### config.mk
export PLATFORM = asap7
export DESIGN_NAME = unpacked_array_loader
export DESIGN_NICKNAME = d
export VERILOG_FILES = /design/src/rtl/unpacked_array_loader.sv
export SDC_FILE = /design/constraint.sdc
export NUM_CORES = 1
export LEC_CHECK = 0
export BUFFER_PORTS_ARGS = -buffer_cell BUFx2_ASAP7_75t_R
export CORE_ASPECT_RATIO = 1.1
export CORE_UTILIZATION = 50
export CORNER = BC
export DETAILED_ROUTE_END_ITERATION = 7
export PLACE_DENSITY = 0.72
export SLEW_MARGIN = 5
export SYNTH_ARGS = -nofsm -noshare
export SYNTH_HDL_FRONTEND = slang
export SYNTH_SLANG_ARGS = --single-unit
### constraint.sdc
# times in ps, capacitances in fF
create_clock -name i_clk -period 250 [get_ports i_clk]
set_input_delay 37.5 -clock i_clk [delete_from_list [all_inputs] [get_ports i_clk]]
set_output_delay 37.5 -clock i_clk [all_outputs]
set_load 2 [all_outputs]
### src/rtl/unpacked_array_loader.sv
// unpacked_array_loader: DEPTH x WIDTH register array with broadcast / indexed / shift / sweep loads.
// Optional feature macro UARR_PARITY_EN adds a per-entry even-parity output o_par.
`default_nettype none

module unpacked_array_loader #(
  parameter  int WIDTH = 1,
  parameter  int DEPTH = 8,
  localparam int IDX_W = $clog2(DEPTH > 1 ? DEPTH : 2)
) (
  input  logic             i_clk,
  input  logic             i_rst,
  input  logic             i_valid,
  output logic             o_ready,
  input  logic [1:0]       i_mode,
  input  logic [IDX_W-1:0] i_idx,
  input  logic [WIDTH-1:0] i_data,
  output logic [WIDTH-1:0] o_arr [DEPTH],
  output logic             o_busy,
  output logic             o_done,
  output logic             o_err
`ifdef UARR_PARITY_EN
  ,
  output logic             o_par [DEPTH]
`endif
);

  typedef enum logic {IDLE = 1'b0, SWEEP = 1'b1} state_t;

  localparam logic [1:0] MODE_BCAST = 2'b00;
  localparam logic [1:0] MODE_INDEX = 2'b01;
  localparam logic [1:0] MODE_SHIFT = 2'b10;
  localparam logic [1:0] MODE_SWEEP = 2'b11;

  state_t           state;
  logic [IDX_W-1:0] ptr;
  logic [IDX_W-1:0] remaining;
  logic [WIDTH-1:0] sweep_data;
  logic             idx_oob;

  assign o_ready = (state == IDLE);
  assign o_busy  = (state == SWEEP);
  // Index field can encode values past the last entry when DEPTH is not a power of two.
  assign idx_oob = (32'(i_idx) >= DEPTH);

  function automatic logic [IDX_W-1:0] next_idx(input logic [IDX_W-1:0] p);
    return (32'(p) == DEPTH - 1) ? '0 : p + 1'b1;
  endfunction

  always_ff @(posedge i_clk or posedge i_rst) begin
    if (i_rst) begin
      for (int k = 0; k < DEPTH; k++) o_arr[k] <= '0;
      state      <= IDLE;
      ptr        <= '0;
      remaining  <= '0;
      sweep_data <= '0;
      o_done     <= 1'b0;
      o_err      <= 1'b0;
    end else begin
      o_done <= 1'b0;
      o_err  <= 1'b0;
      case (state)
        IDLE: begin
          if (i_valid) begin
            unique case (i_mode)
              MODE_BCAST: begin
                for (int k = 0; k < DEPTH; k++) o_arr[k] <= i_data;
              end
              MODE_INDEX: begin
                if (idx_oob) o_err <= 1'b1;
                else         o_arr[i_idx] <= i_data;
              end
              MODE_SHIFT: begin
                o_arr[0] <= i_data;
                for (int k = 1; k < DEPTH; k++) o_arr[k] <= o_arr[k-1];
              end
              MODE_SWEEP: begin
                if (idx_oob) begin
                  o_err <= 1'b1;
                end else begin
                  // First write lands on the accept edge; the rest follow from SWEEP.
                  o_arr[i_idx] <= i_data;
                  sweep_data   <= i_data;
                  ptr          <= next_idx(i_idx);
                  remaining    <= IDX_W'(DEPTH - 1);
                  if (DEPTH == 1) o_done <= 1'b1;
                  else            state  <= SWEEP;
                end
              end
            endcase
          end
        end
        SWEEP: begin
          o_arr[ptr] <= sweep_data;
          ptr        <= next_idx(ptr);
          remaining  <= remaining - 1'b1;
          if (remaining == IDX_W'(1)) begin
            state  <= IDLE;
            o_done <= 1'b1;
          end
        end
        default: state <= IDLE;
      endcase
    end
  end

`ifdef UARR_PARITY_EN
  for (genvar k = 0; k < DEPTH; k++) begin : g_par
    assign o_par[k] = ^o_arr[k];
  end
`else
  // Parity outputs are not built in this configuration.
`endif

endmodule

`default_nettype wire

Yosys cells after proc, flatten, opt, wreduce, memory -nomap -nowiden
Index checks and enable logic that the tools add are counted.
- bits in read-only memories: 0
- latch bits: 0
- memory bits (writable): 0
- logic and storage cells: 60
- memories: 0
- input bits: 9
- bits in registers: 17
- equal/unequal tests: 8
- magnitude comparators: 4
- bitwise operators: 3
- reduce and logical (&&, ||, !) cells: 6
- mux-type cells: 23
- add/subtract/negate cells: 3
- $mul: 0
- shift-type cells: 0
- divide/modulo/power cells: 0
- operator list (operator ; count):
    case mux 8 bit (3 select lines) ; 1
    2-to-1 mux 3 bit ; 6
    bitwise mux 8 bit ; 2
    case mux 8 bit (2 select lines) ; 1
    case mux 3 bit (2 select lines) ; 2
    >= comparator 4 bit (second input constant) ; 2
    less-than comparator 4 x 1 -> 1 bit (second input constant) ; 2
    2-to-1 mux 8 bit ; 1
    inverter 3 -> 4 bit ; 2
    2-to-1 mux 1 bit ; 7
    adder 3 x 1 -> 3 bit (second input constant) ; 2
    demux 1 bit (select 3 bit) ; 2
    equality test 3 bit (second input constant) ; 2
    equality test 2 bit (second input constant) ; 2
    equality test 3 x 1 -> 1 bit (second input constant) ; 1
    AND reduction 3 bit ; 1
    subtractor 3 x 1 -> 3 bit (second input constant) ; 1
    equality test 2 x 1 -> 1 bit (second input constant) ; 1
    logical AND 1 bit ; 2
    zero test 2 bit ; 1
    inequality test 2 x 1 -> 1 bit (second input constant) ; 1
    inequality test 2 bit (second input constant) ; 1
    case mux 1 bit (2 select lines) ; 1
    AND reduction 2 bit ; 1
    other kinds (2) ; 2

Longest topological paths before layout
Gate-level depths: netlist of run 1.
- word-level depth: 9
- gate-level depth with buffers: 6
- gate-level depth less buffers: 4

Worst setup path before layout of run 1
Ideal clock, no wire load.
- kind: register to register
- from: register state (netlist: o_busy)
- to: register o_arr[3] in the netlist's numbering
- cell stages (with the launch flop): 6
- clock period less this slack: 161.3 ps
- data arrival time: 146.3 ps
- buffers on the path: 1
- slack: 88.7 ps
- cell sequence: DFFASRHQNx1 > BUFx6f > AND2x4 > AO21x1 > OA211x2 > AOI21x1
- word-level cells in the longest chain between the ends: 2
- elaborated cells on any way between the ends: 3
- classes of those cells: 1 x eq/ne; 1 x mux; 1 x bitwise
- ends and longest elaborated chain (what ; line ; source):
    start: declaration ; 34 ; state_t state;
    start signal: assignment ; 52 ; state <= IDLE;
    start signal: assignment ; 86 ; else state <= SWEEP;
    start signal: assignment ; 97 ; state <= IDLE;
    inverter 1 bit (no source line) ; n/a ;
    case mux 8 bit (2 select lines) / inequality test 2 bit (equally long branches) ; n/a ;
    end signal: indexed assignment ; 70 ; else o_arr[i_idx] <= i_data;
    end signal: indexed assignment ; 81 ; o_arr[i_idx] <= i_data;
    end signal: indexed assignment ; 93 ; o_arr[ptr] <= sweep_data;
    end: declaration ; 17 ; output logic [WIDTH-1:0] o_arr [DEPTH],
Several ways; a longest one is shown, not always the timed one.
A chain may end at the register's enable or synchronous reset.

Worst setup path in the final report of run 1
Ends and elaborated chain as after synthesis.

==> run summary, run 1 <==
htree depth = 1
Buf+Inv Stages, Crit Path = 1
Netlist cell types = 37
nets = 203
Worst-Skew Late Latency = 33 ps
unrepaired setup endpoints after global routing = false
layout cell share with drive strength beyond 1 = 0.269
worst min-delay path endpoint = sweep_data$_DFFE_PP0P_
TritonCTS clock tree = built
DR iter-0 viols = 56
main combinational cell family by area after synthesis = simple AND/OR/NAND/NOR gates
Die Ht = 9.01 µm
Slew @ Worst Pin = 110 ps
Post-CTS Setup Bufs = 0
die width = 8.37 µm
Req. time, crit path = 273 ps
post-synthesis compound-gate area fraction = 0.282
fillers = 235
core area = 42.6 µm²
Routed Antenna Nets = 0
Non-Filler Instances = 243
Synth top area share = 0.289
CP max stage cell = DFFASRHQNx1
total gr overflow = 0
leading area contributor after synthesis = DFFASRHQNx1
# Max-Cap Violations = 0
vias in the first global route = 1532
HP Start = i_data
post-synthesis adder-cell area fraction = 0
Int Pwr = 412 µW
total number of vias = 1699
CP max FO = 21
worst hold stages = 2
Reg clk slew, reported paths = 24 ps
cell row count = 25
io pins = 21
GRT Total Usage = 0.0762
synthesized area per cell = 0.134 µm²
largest net degree at the start of global routing = 22
crit share post-route = 0.711
R2R Path End = o_arr[3]$_DFFE_PP0P_
sw frac = 0.462
P_leak = 12.3 nW
area of the multi-input gates = 13.3 µm²
Die ar. = 75.4 µm²
R2R Path Start = o_busy$_DFF_PP0_
Area Overhead vs Synth = 11.2%
r2r worst-path depth = 5
total CTS buffers = 3
crit start category = flop
PortBufs = 19
Post-Syn Area = 22.3 µm²
commonest cells in the netlist = DFFASRHQNx1 (17), INVx1 (17), OR3x1 (17)
CP endpoint kind = flop
critical-path cell list = BUFx3 > AND2x4 > AO21x1 > OA211x2 > AOI21x1
endpoints failing setup = 0
CP top delay family = compound AO/OA/AOI/OAI gates
Power Density = 30800 nW/µm²
post-placement cell count = 239
min Tclk post-route = 178 ps
Post-CTS Hold Buffers = 0
antenna fix cells = 0
Placer Congestion = 0.507
CP max stage delay = 46 ps
fmax = 5620 MHz
setup_tns = 0 ps
Simple-Gate Fraction of Synth Area = 0.287
critical path class = flop to flop
Avg WL per Cell = 1.81 µm
number of synthesized register bits = 17
clock network power share = 0.073
Crit path arrival time = 201 ps
Max Slew Vio Count = 0
root buf cell = BUFx2
ys flop type = DFFASRHQNx1
clk buf depth = 2
ys async rst share = 1.00
post-CTS sizing = 0
top cells by area, synth = DFFASRHQNx1 (29%), AO31x2 (7.3%), OR3x1 (6.7%), NAND2x1 (5.9%), AOI22x1 (3.9%)
Hold Path Class = input port to flop
drc violations = 0
vias per inst = 6.99
YS warnings = 1
CTS Sinks = 17
post-synthesis xor/xnor area fraction = 0.0288
Cells after Synth = 166
Worst Clk Skew = 2.40 ps
final WL = 441 µm
run status = finished clean
R2R Setup Slk = 72 ps
sequential cell area = 6.44 µm²
sequential share of the synthesized area = 0.289
initial core utilization = 0.523
post-DP HPWL = 348 µm
Peak supply drop = 0.00574 V
sequential share of power = 0.337
Initial DRT Pass Iterations = 4
Slew HR = 0.656
Fin. Hold Viols = 0
Gate power share = 0.590
net switching power = 353 µW
first-pass GRT wire length = 720 µm
final cells by class:
class | instances | area share
Tap cell | 50 | 0.0588
Sequential cell | 17 | 0.260
Tie cell | 18 | 0.0317
Clock buffer | 4 | 0.0118
Timing Repair Buffer | 21 | 0.0629
Inverter | 20 | 0.0376
Multi-Input combinational cell | 113 | 0.538
cells by family (layout without fill, tap and decap cells):
logic type             count (synthesis)  in the layout
AND/OR/NAND/NOR                       66             66
AO/OA/AOI/OAI                         43             43
buffers and inverters                 34             45
flip-flops                            17             17
XOR/XNOR                               4              4
other                                  2             18
how the worst max path moves through the flow:
| stage | startpoint | end | slack (ps) | cells past startpoint |
|---|---|---|---|---|
| 5_1_grt | o_busy$_DFF_PP0_ | o_arr[0]$_DFFE_PP0P_ | 68 | 5 |
| 3_3_place_gp | o_busy$_DFF_PP0_ | o_arr[0]$_DFFE_PP0P_ | 78 | 5 |
| 2_1_floorplan | o_busy$_DFF_PP0_ | o_arr[3]$_DFFE_PP0P_ | 89 | 5 |
| 6_report | o_busy$_DFF_PP0_ | o_arr[3]$_DFFE_PP0P_ | 72 | 5 |
| 4_1_cts | o_busy$_DFF_PP0_ | o_busy | 74 | 2 |
| 3_5_place_dp | ptr[1]$_DFFE_PP0P_ | o_arr[4]$_DFFE_PP0P_ | 76 | 4 |
cell usage in the layout, fill, tap and decap left out, drive strengths merged, types with 3 or more instances in the layout:
cell / synthesis / routed
NAND3: 3 / 3
AND3: 5 / 5
DFFASRHQN: 17 / 17
OR2: 3 / 3
BUF: 14 / 25
AO31: 7 / 7
AOI22: 6 / 6
AOI21: 4 / 4
NOR2: 7 / 7
OR4: 6 / 6
AO21: 7 / 7
OR3: 17 / 17
AND2: 4 / 4
AO32: 4 / 4
TIEHI: 1 / 17
NAND2: 16 / 16
AND5: 3 / 3
AOI221: 3 / 3
INV: 20 / 20
OAI22: 5 / 5
XNOR2: 3 / 3
sequential cells by signal, indices dropped and copies added, names as in the netlist:
register	cells
remaining	3
o_busy	1
o_done	1
ptr	3
o_arr	8
sweep_data	1
metal layers:
layer	wire [µm]	GRT usage	vias up
M1	-	-	629
M6	0	0	0
M3	230	0.162	101
M2	158	0.167	958
M5	9	0.0165	0
M4	42	0.0236	11
M7	0	0	-
power by group through the flow:
| stage | Sequential, mW | Combinational (mW) | Clock (mW) |
|---|---|---|---|
| detailed placement | 0.260 | 0.449 | 0 |
| global route | 0.262 | 0.470 | 0.0589 |
| CTS | 0.257 | 0.451 | 0.0558 |
| finish | 0.258 | 0.451 | 0.0560 |
| floorplan | 0.231 | 0.428 | 0 |
| global placement | 0.259 | 0.446 | 0 |
stage by stage:
step                       util  setup WS, ps  hold slack (ps)  total power [mW]  instance area (µm²)
after detailed placement  0.575          76.5             38.9             0.710                 24.5
after global placement    0.575          77.9             38.4             0.704                 24.5
final                     0.582          72.2             27.3             0.765                 24.8
after CTS                 0.582          73.5             27.5             0.764                 24.8
after global routing      0.582          67.8             26.8             0.790                 24.8
after floorplan               -          88.7             37.2             0.659                 23.0
Note: power is estimated with default switching activity, not from simulation.
==> inputs of run 2 (changes only) <==
- clock period: 250 -> 180 ps (I/O delays scaled with it)
==> run 2 against run 1 <==
Net effect: sequential share of layout area is 1.0 points lower; count of clock-buffer cells in the layout stayed put; cell count is 3.7% higher; utilization is 2.4 points higher; fmax is 0.79% higher; routed wire length is 0.91% lower; register-to-register slack worse by 69 ps; hold slack worse by 13 ps; global-route usage is 0.13 points higher; critical path depth stayed put; total power is 50% higher; combinational power is 51% higher; largest cell class unchanged; largest power group unchanged.
==> run summary, run 2 (synthesis gave the netlist of run 1 again) <==
run status = finished clean
Crit path arrival time = 197 ps (-4 ps)
Placer Congestion = 0.509 (+0.47%)
Max Slew Vio Count = 0 (unchanged)
drc violations = 0 (unchanged)
GRT Total Usage = 0.0774 (+0.00128)
TritonCTS clock tree = built
min Tclk post-route = 176 ps (-1.39 ps)
max reg flops = 8 (unchanged)
most common cell after layout, fill and taps aside = BUFx2
Fin. Hold Viols = 0 (unchanged)
Regs by FF count = o_arr (8), ptr (3), remaining (3)
crit start category = flop
io pins = 21 (unchanged)
cell row count = 25 (unchanged)
total number of vias = 1637 (-3.6%)
Largest Register = o_arr
total power = 1.14 mW (+50%)
sequential share of power = 0.310 (-0.027)
post-DP HPWL = 349 µm (+0.26%)
first-pass GRT wire length = 724 µm (+0.56%)
Worst setup startpoint = o_busy$_DFF_PP0_
Peak supply drop = 0.00709 V (+24%)
unrepaired setup endpoints after global routing = false
Post-CTS Hold Buffers = 0 (unchanged)
Power Density = 44300 nW/µm² (+44%)
PortBufs = 19 (unchanged)
htree depth = 1 (unchanged)
most frequent cells in the layout = BUFx2 (22), OR3x1 (17), DFFASRHQNx1 (17), TIEHIx1 (17), INVx1 (16)
CP max FO = 16 (-24%)
setup_tns = 0 ps (unchanged)
nets = 212 (+4.4%)
core area = 42.6 µm² (unchanged)
vias in the first global route = 1563 (+2.0%)
M4 routed wirelength = 39 µm (-7.1%)
R2R Path Start = o_busy$_DFF_PP0_
Int Pwr = 641 µW (+56%)
final WL = 437 µm (-0.91%)
clock network power share = 0.094 (+0.021)
total CTS buffers = 3 (unchanged)
DR iter-0 viols = 19 (-66%)
largest net degree at the start of global routing = 20 (-9.1%)
Avg WL per Cell = 1.73 µm (-4.4%)
total gr overflow = 0 (unchanged)
Worst Clk Skew = 3.36 ps (+0.957 ps)
Hold Path Class = input port to asynchronous set/reset pin
Area Overhead vs Synth = 15.8%
sequential cell area = 6.44 µm² (unchanged)
Util after Layout = 0.606 (+0.0239)
# Max-Cap Violations = 0 (unchanged)
Worst-Skew Late Latency = 34 ps (about the same)
post-placement cell count = 247 (+3.3%)
Slew HR = 0.669 (+0.0132)
vias per inst = 6.50 (-7.1%)
crit share post-route = 0.980 (+0.269)
DR WL M3 = 221 µm (-3.9%)
layout cell share with drive strength beyond 1 = 0.307 (+0.0375)
endpoints failing setup = 0 (unchanged)
area of the multi-input gates = 13.3 µm² (unchanged)
clk buf depth = 2 (unchanged)
root buf cell = BUFx2
CP endpoint kind = flop
Slew @ Worst Pin = 106 ps (-4.21 ps)
Die Ht = 9.01 µm (unchanged)
net switching power = 503 µW (+42%)
Reg clk slew, reported paths = 25 ps (about the same)
Routed Antenna Nets = 0 (unchanged)
antenna fix cells = 0 (unchanged)
die width = 8.37 µm (unchanged)
initial core utilization = 0.523 (unchanged)
Gate power share = 0.595 (+0.005)
Non-Filler Instances = 252 (+3.7%)
CTS Sinks = 17 (unchanged)
sw frac = 0.440 (-0.0225)
Initial DRT Pass Iterations = 2 (-2)
Die ar. = 75.4 µm² (unchanged)
P_leak = 13.3 nW (+8.1%)
critical path class = flop to flop
WL M2 = 166 µm (+5.1%)
fmax = 5670 MHz (+0.79%)
Req. time, crit path = 201 ps (-72 ps)
fillers = 237 (+0.85%)
==> run 2: power groups by stage <==
stage	clock (mW)	sequential (mW)	combinational [mW]
final	0.108	0.355	0.681
after global placement	0	0.356	0.665
after detailed placement	0	0.357	0.672
after global routing	0.112	0.361	0.712
after floorplan	0	0.320	0.595
after CTS	0.108	0.354	0.681
==> run 2: final timing paths <==
path                                           to  slack (ps)  cells after the start
max                          o_arr[3]$_DFFE_PP0P_           4                      5
min                        sweep_data$_DFFE_PP0P_          14                      2
max reg2reg                  o_arr[3]$_DFFE_PP0P_           4                      5
min reg2reg                  o_arr[0]$_DFFE_PP0P_          39                      1
max in group asynchronous    o_arr[2]$_DFFE_PP0P_         147                      2
min in group i_clk         sweep_data$_DFFE_PP0P_          15                      2
==> run 2: per-layer routing <==
layer,share of wire,vias to the layer above,GRT usage
M1,-,647,-
M2,0.38,890,0.179
M3,0.51,86,0.157
M4,0.089,14,0.0208
M5,0.023,0,0.0195
M6,0,0,0
M7,0,-,0
==> run 2: what timing repair did <==
action                                  CTS  global route
gates resized for setup                   1             0
setup buffers                             1             0
endpoints found under the setup margin    1             0
==> run 2: layout make-up <==
class / instances / share of cell area
Timing Repair Buffer: 30 / 0.0931
Sequential cell: 17 / 0.249
Tie cell: 18 / 0.0305
Multi-Input combinational cell: 113 / 0.516
Tap cell: 50 / 0.0564
Inverter: 20 / 0.0367
Clock buffer: 4 / 0.0175
==> run 2: through the flow <==
step	area, µm²	setup slack (ps)	hold slack [ps]
4_1_cts	25.8	5.18	15.0
3_5_place_dp	25.3	13.4	39.0
6_report	25.8	3.60	13.8
5_1_grt	25.8	0.754	15.0
2_1_floorplan	23.0	18.7	35.5
3_3_place_gp	25.3	13.3	38.4
==> run 2: worst max-delay path: stages (launching register included) <==
cell and delay, ps:
DFFASRHQNx1 58, BUFx6f 25, AND2x4 21, AO21x1 20
OA211x2 28, AOI21x1 9
==> inputs of run 3 (changes only) <==
- BUFFER_PORTS_ARGS: -buffer_cell BUFx2_ASAP7_75t_R -> default
- DONT_BUFFER_PORTS: default -> 1
- PLACE_DENSITY: 0.72 -> 0.68
==> run 3 against run 2 <==
Net effect: register-to-register slack better by 5 ps; non-clock buffer count is 19 lower; combinational power is 9.4% lower; clock power is 28% lower; cell count is 7.5% lower; critical path type unchanged; sequential power hardly changed; utilization is 3.7 points lower; critical path depth stayed put.
==> run summary, run 3 (synthesis gave the netlist of run 1 again) <==
Largest Register = o_arr
fmax = 5840 MHz (+3.0%)
Hold Path Class = input port to asynchronous set/reset pin
antenna fix cells = 0 (unchanged)
Die Ht = 9.01 µm (unchanged)
R2R Path End = o_arr[3]$_DFFE_PP0P_
Worst-Skew Late Latency = 33 ps (about the same)
root buf cell = BUFx2
post-DP HPWL = 349 µm (+0.23%)
total number of vias = 1650 (+0.79%)
Peak supply drop = 0.00661 V (-6.7%)
CTS Sinks = 17 (unchanged)
P_leak = 12.2 nW (-8.4%)
setup ws final = 8.77 ps (+5.17 ps)
setup_tns = 0 ps (unchanged)
nets = 193 (-9.0%)
io pins = 21 (unchanged)
final instance area = 24.2 µm² (-6.2%)
crit start category = flop
die width = 8.37 µm (unchanged)
total power = 1.05 mW (-8.5%)
CP max FO = 18 (+2)
initial core utilization = 0.523 (unchanged)
Util after Layout = 0.569 (-0.0373)
R2R Path Start = o_busy$_DFF_PP0_
post-placement cell count = 227 (-8.1%)
Fin. Hold Viols = 0 (unchanged)
drc violations = 0 (unchanged)
placed instance area = 23.8 µm² (-5.8%)
r2r worst-path depth = 5 (unchanged)
TritonCTS clock tree = built
critical path class = flop to flop
cell row count = 25 (unchanged)
most frequent cells in the layout = INVx1 (17), OR3x1 (17), DFFASRHQNx1 (17), TIEHIx1 (17), NAND2x1 (15)
Non-Filler Instances = 233 (-7.5%)
Crit path arrival time = 194 ps (-3 ps)
Routed Antenna Nets = 0 (unchanged)
Slew @ Worst Pin = 110 ps (+4.54 ps)
Die ar. = 75.4 µm² (unchanged)
Min Hold Slack = 3.14 ps (-10.6 ps)
top sig layer = M5
M4 routed wirelength = 41 µm (+5.1%)
Initial DRT Pass Iterations = 4 (+2)
WL M2 = 155 µm (-6.6%)
total CTS buffers = 3 (unchanged)
CP endpoint kind = flop
DR iter-0 viols = 48 (+29)
max reg flops = 8 (unchanged)
layout cell share with drive strength beyond 1 = 0.230 (-0.0774)
Area Overhead vs Synth = 8.69%
# Max-Cap Violations = 0 (unchanged)
Req. time, crit path = 203 ps (+2 ps)
run status = finished clean
Worst Clk Skew = 1.85 ps (-1.50 ps)
htree depth = 1 (unchanged)
total gr overflow = 0 (unchanged)
clk buf depth = 2 (unchanged)
Reg clk slew, reported paths = 23 ps (-2 ps)
largest net degree at the start of global routing = 20 (unchanged)
Placer Congestion = 0.526 (+3.3%)
Post-Place Setup Slack = 12.7 ps (-0.724 ps)
Max Slew Vio Count = 0 (unchanged)
PortBufs = 0 (-19)
core area = 42.6 µm² (unchanged)
DR WL M3 = 228 µm (+3.2%)
Power Density = 43200 nW/µm² (-2.5%)
unrepaired setup endpoints after global routing = false
Avg WL per Cell = 1.90 µm (+9.4%)
Regs by FF count = o_arr (8), ptr (3), remaining (3)
GRT Total Usage = 0.0777 (+0.000237)
R2R Setup Slk = 9 ps (+5 ps)
vias in the first global route = 1489 (-4.7%)
first-pass GRT wire length = 721 µm (-0.41%)
final WL = 442 µm (+1.1%)
vias per inst = 7.08 (+9.0%)
post-CTS sizing = 0 (-1)
Slew HR = 0.655 (-0.0142)
endpoints failing setup = 0 (unchanged)
crit share post-route = 0.951 (-0.0287)
min Tclk post-route = 171 ps (-5.17 ps)
-- run 3: cell count changes in the layout (fill, tap and decap cells not counted), sizes merged --
cell,previous run,this run
BUF,34,15
-- run 3: per-layer routing --
layer  vias to the layer above  track usage
M5                           0       0.0248
M4                          19       0.0225
M1                         609            -
M7                           -            0
M3                         105        0.162
M6                           0            0
M2                         917        0.169
-- run 3: layout make-up --
class | instances | area, µm²
fillers | 235 | 18.4
flip-flops and latches | 17 | 6.44
tie cells | 18 | 0.787
multi-input cells | 113 | 13.3
well taps | 50 | 1.46
clock buffers | 4 | 0.292
repair buffers | 11 | 0.991
inverters | 20 | 0.933
-- run 3: repair_timing --
item | CTS | global route
setup buffers | 0 | 0
endpoints found under the hold margin | 2 | 0
hold buffers | 2 | 0
-- run 3: worst max path at each step --
stage	start	endpoint	slack (ps)	cells after the start
floorplan	o_busy$_DFF_PP0_	o_arr[3]$_DFFE_PP0P_	19	5
global placement	o_busy$_DFF_PP0_	o_arr[3]$_DFFE_PP0P_	17	5
global route	o_busy$_DFF_PP0_	o_arr[3]$_DFFE_PP0P_	6	5
finish	o_busy$_DFF_PP0_	o_arr[3]$_DFFE_PP0P_	9	5
detailed placement	o_busy$_DFF_PP0_	o_arr[3]$_DFFE_PP0P_	13	5
CTS	o_busy$_DFF_PP0_	o_arr[3]$_DFFE_PP0P_	11	5
-- run 3: worst max-delay path: stages (launching register included) --
cell and delay [ps]:
DFFASRHQNx1 52, BUFx6f 24, AND2x4 23, AO21x1 20, OA211x2 28, AOI21x1 9
-- run 3: power breakdown --
part	switching [mW]	internal (mW)	leakage, nW
clock network	0.0476	0.0297	0.174
registers	0.0982	0.254	2.01
logic	0.335	0.282	9.98
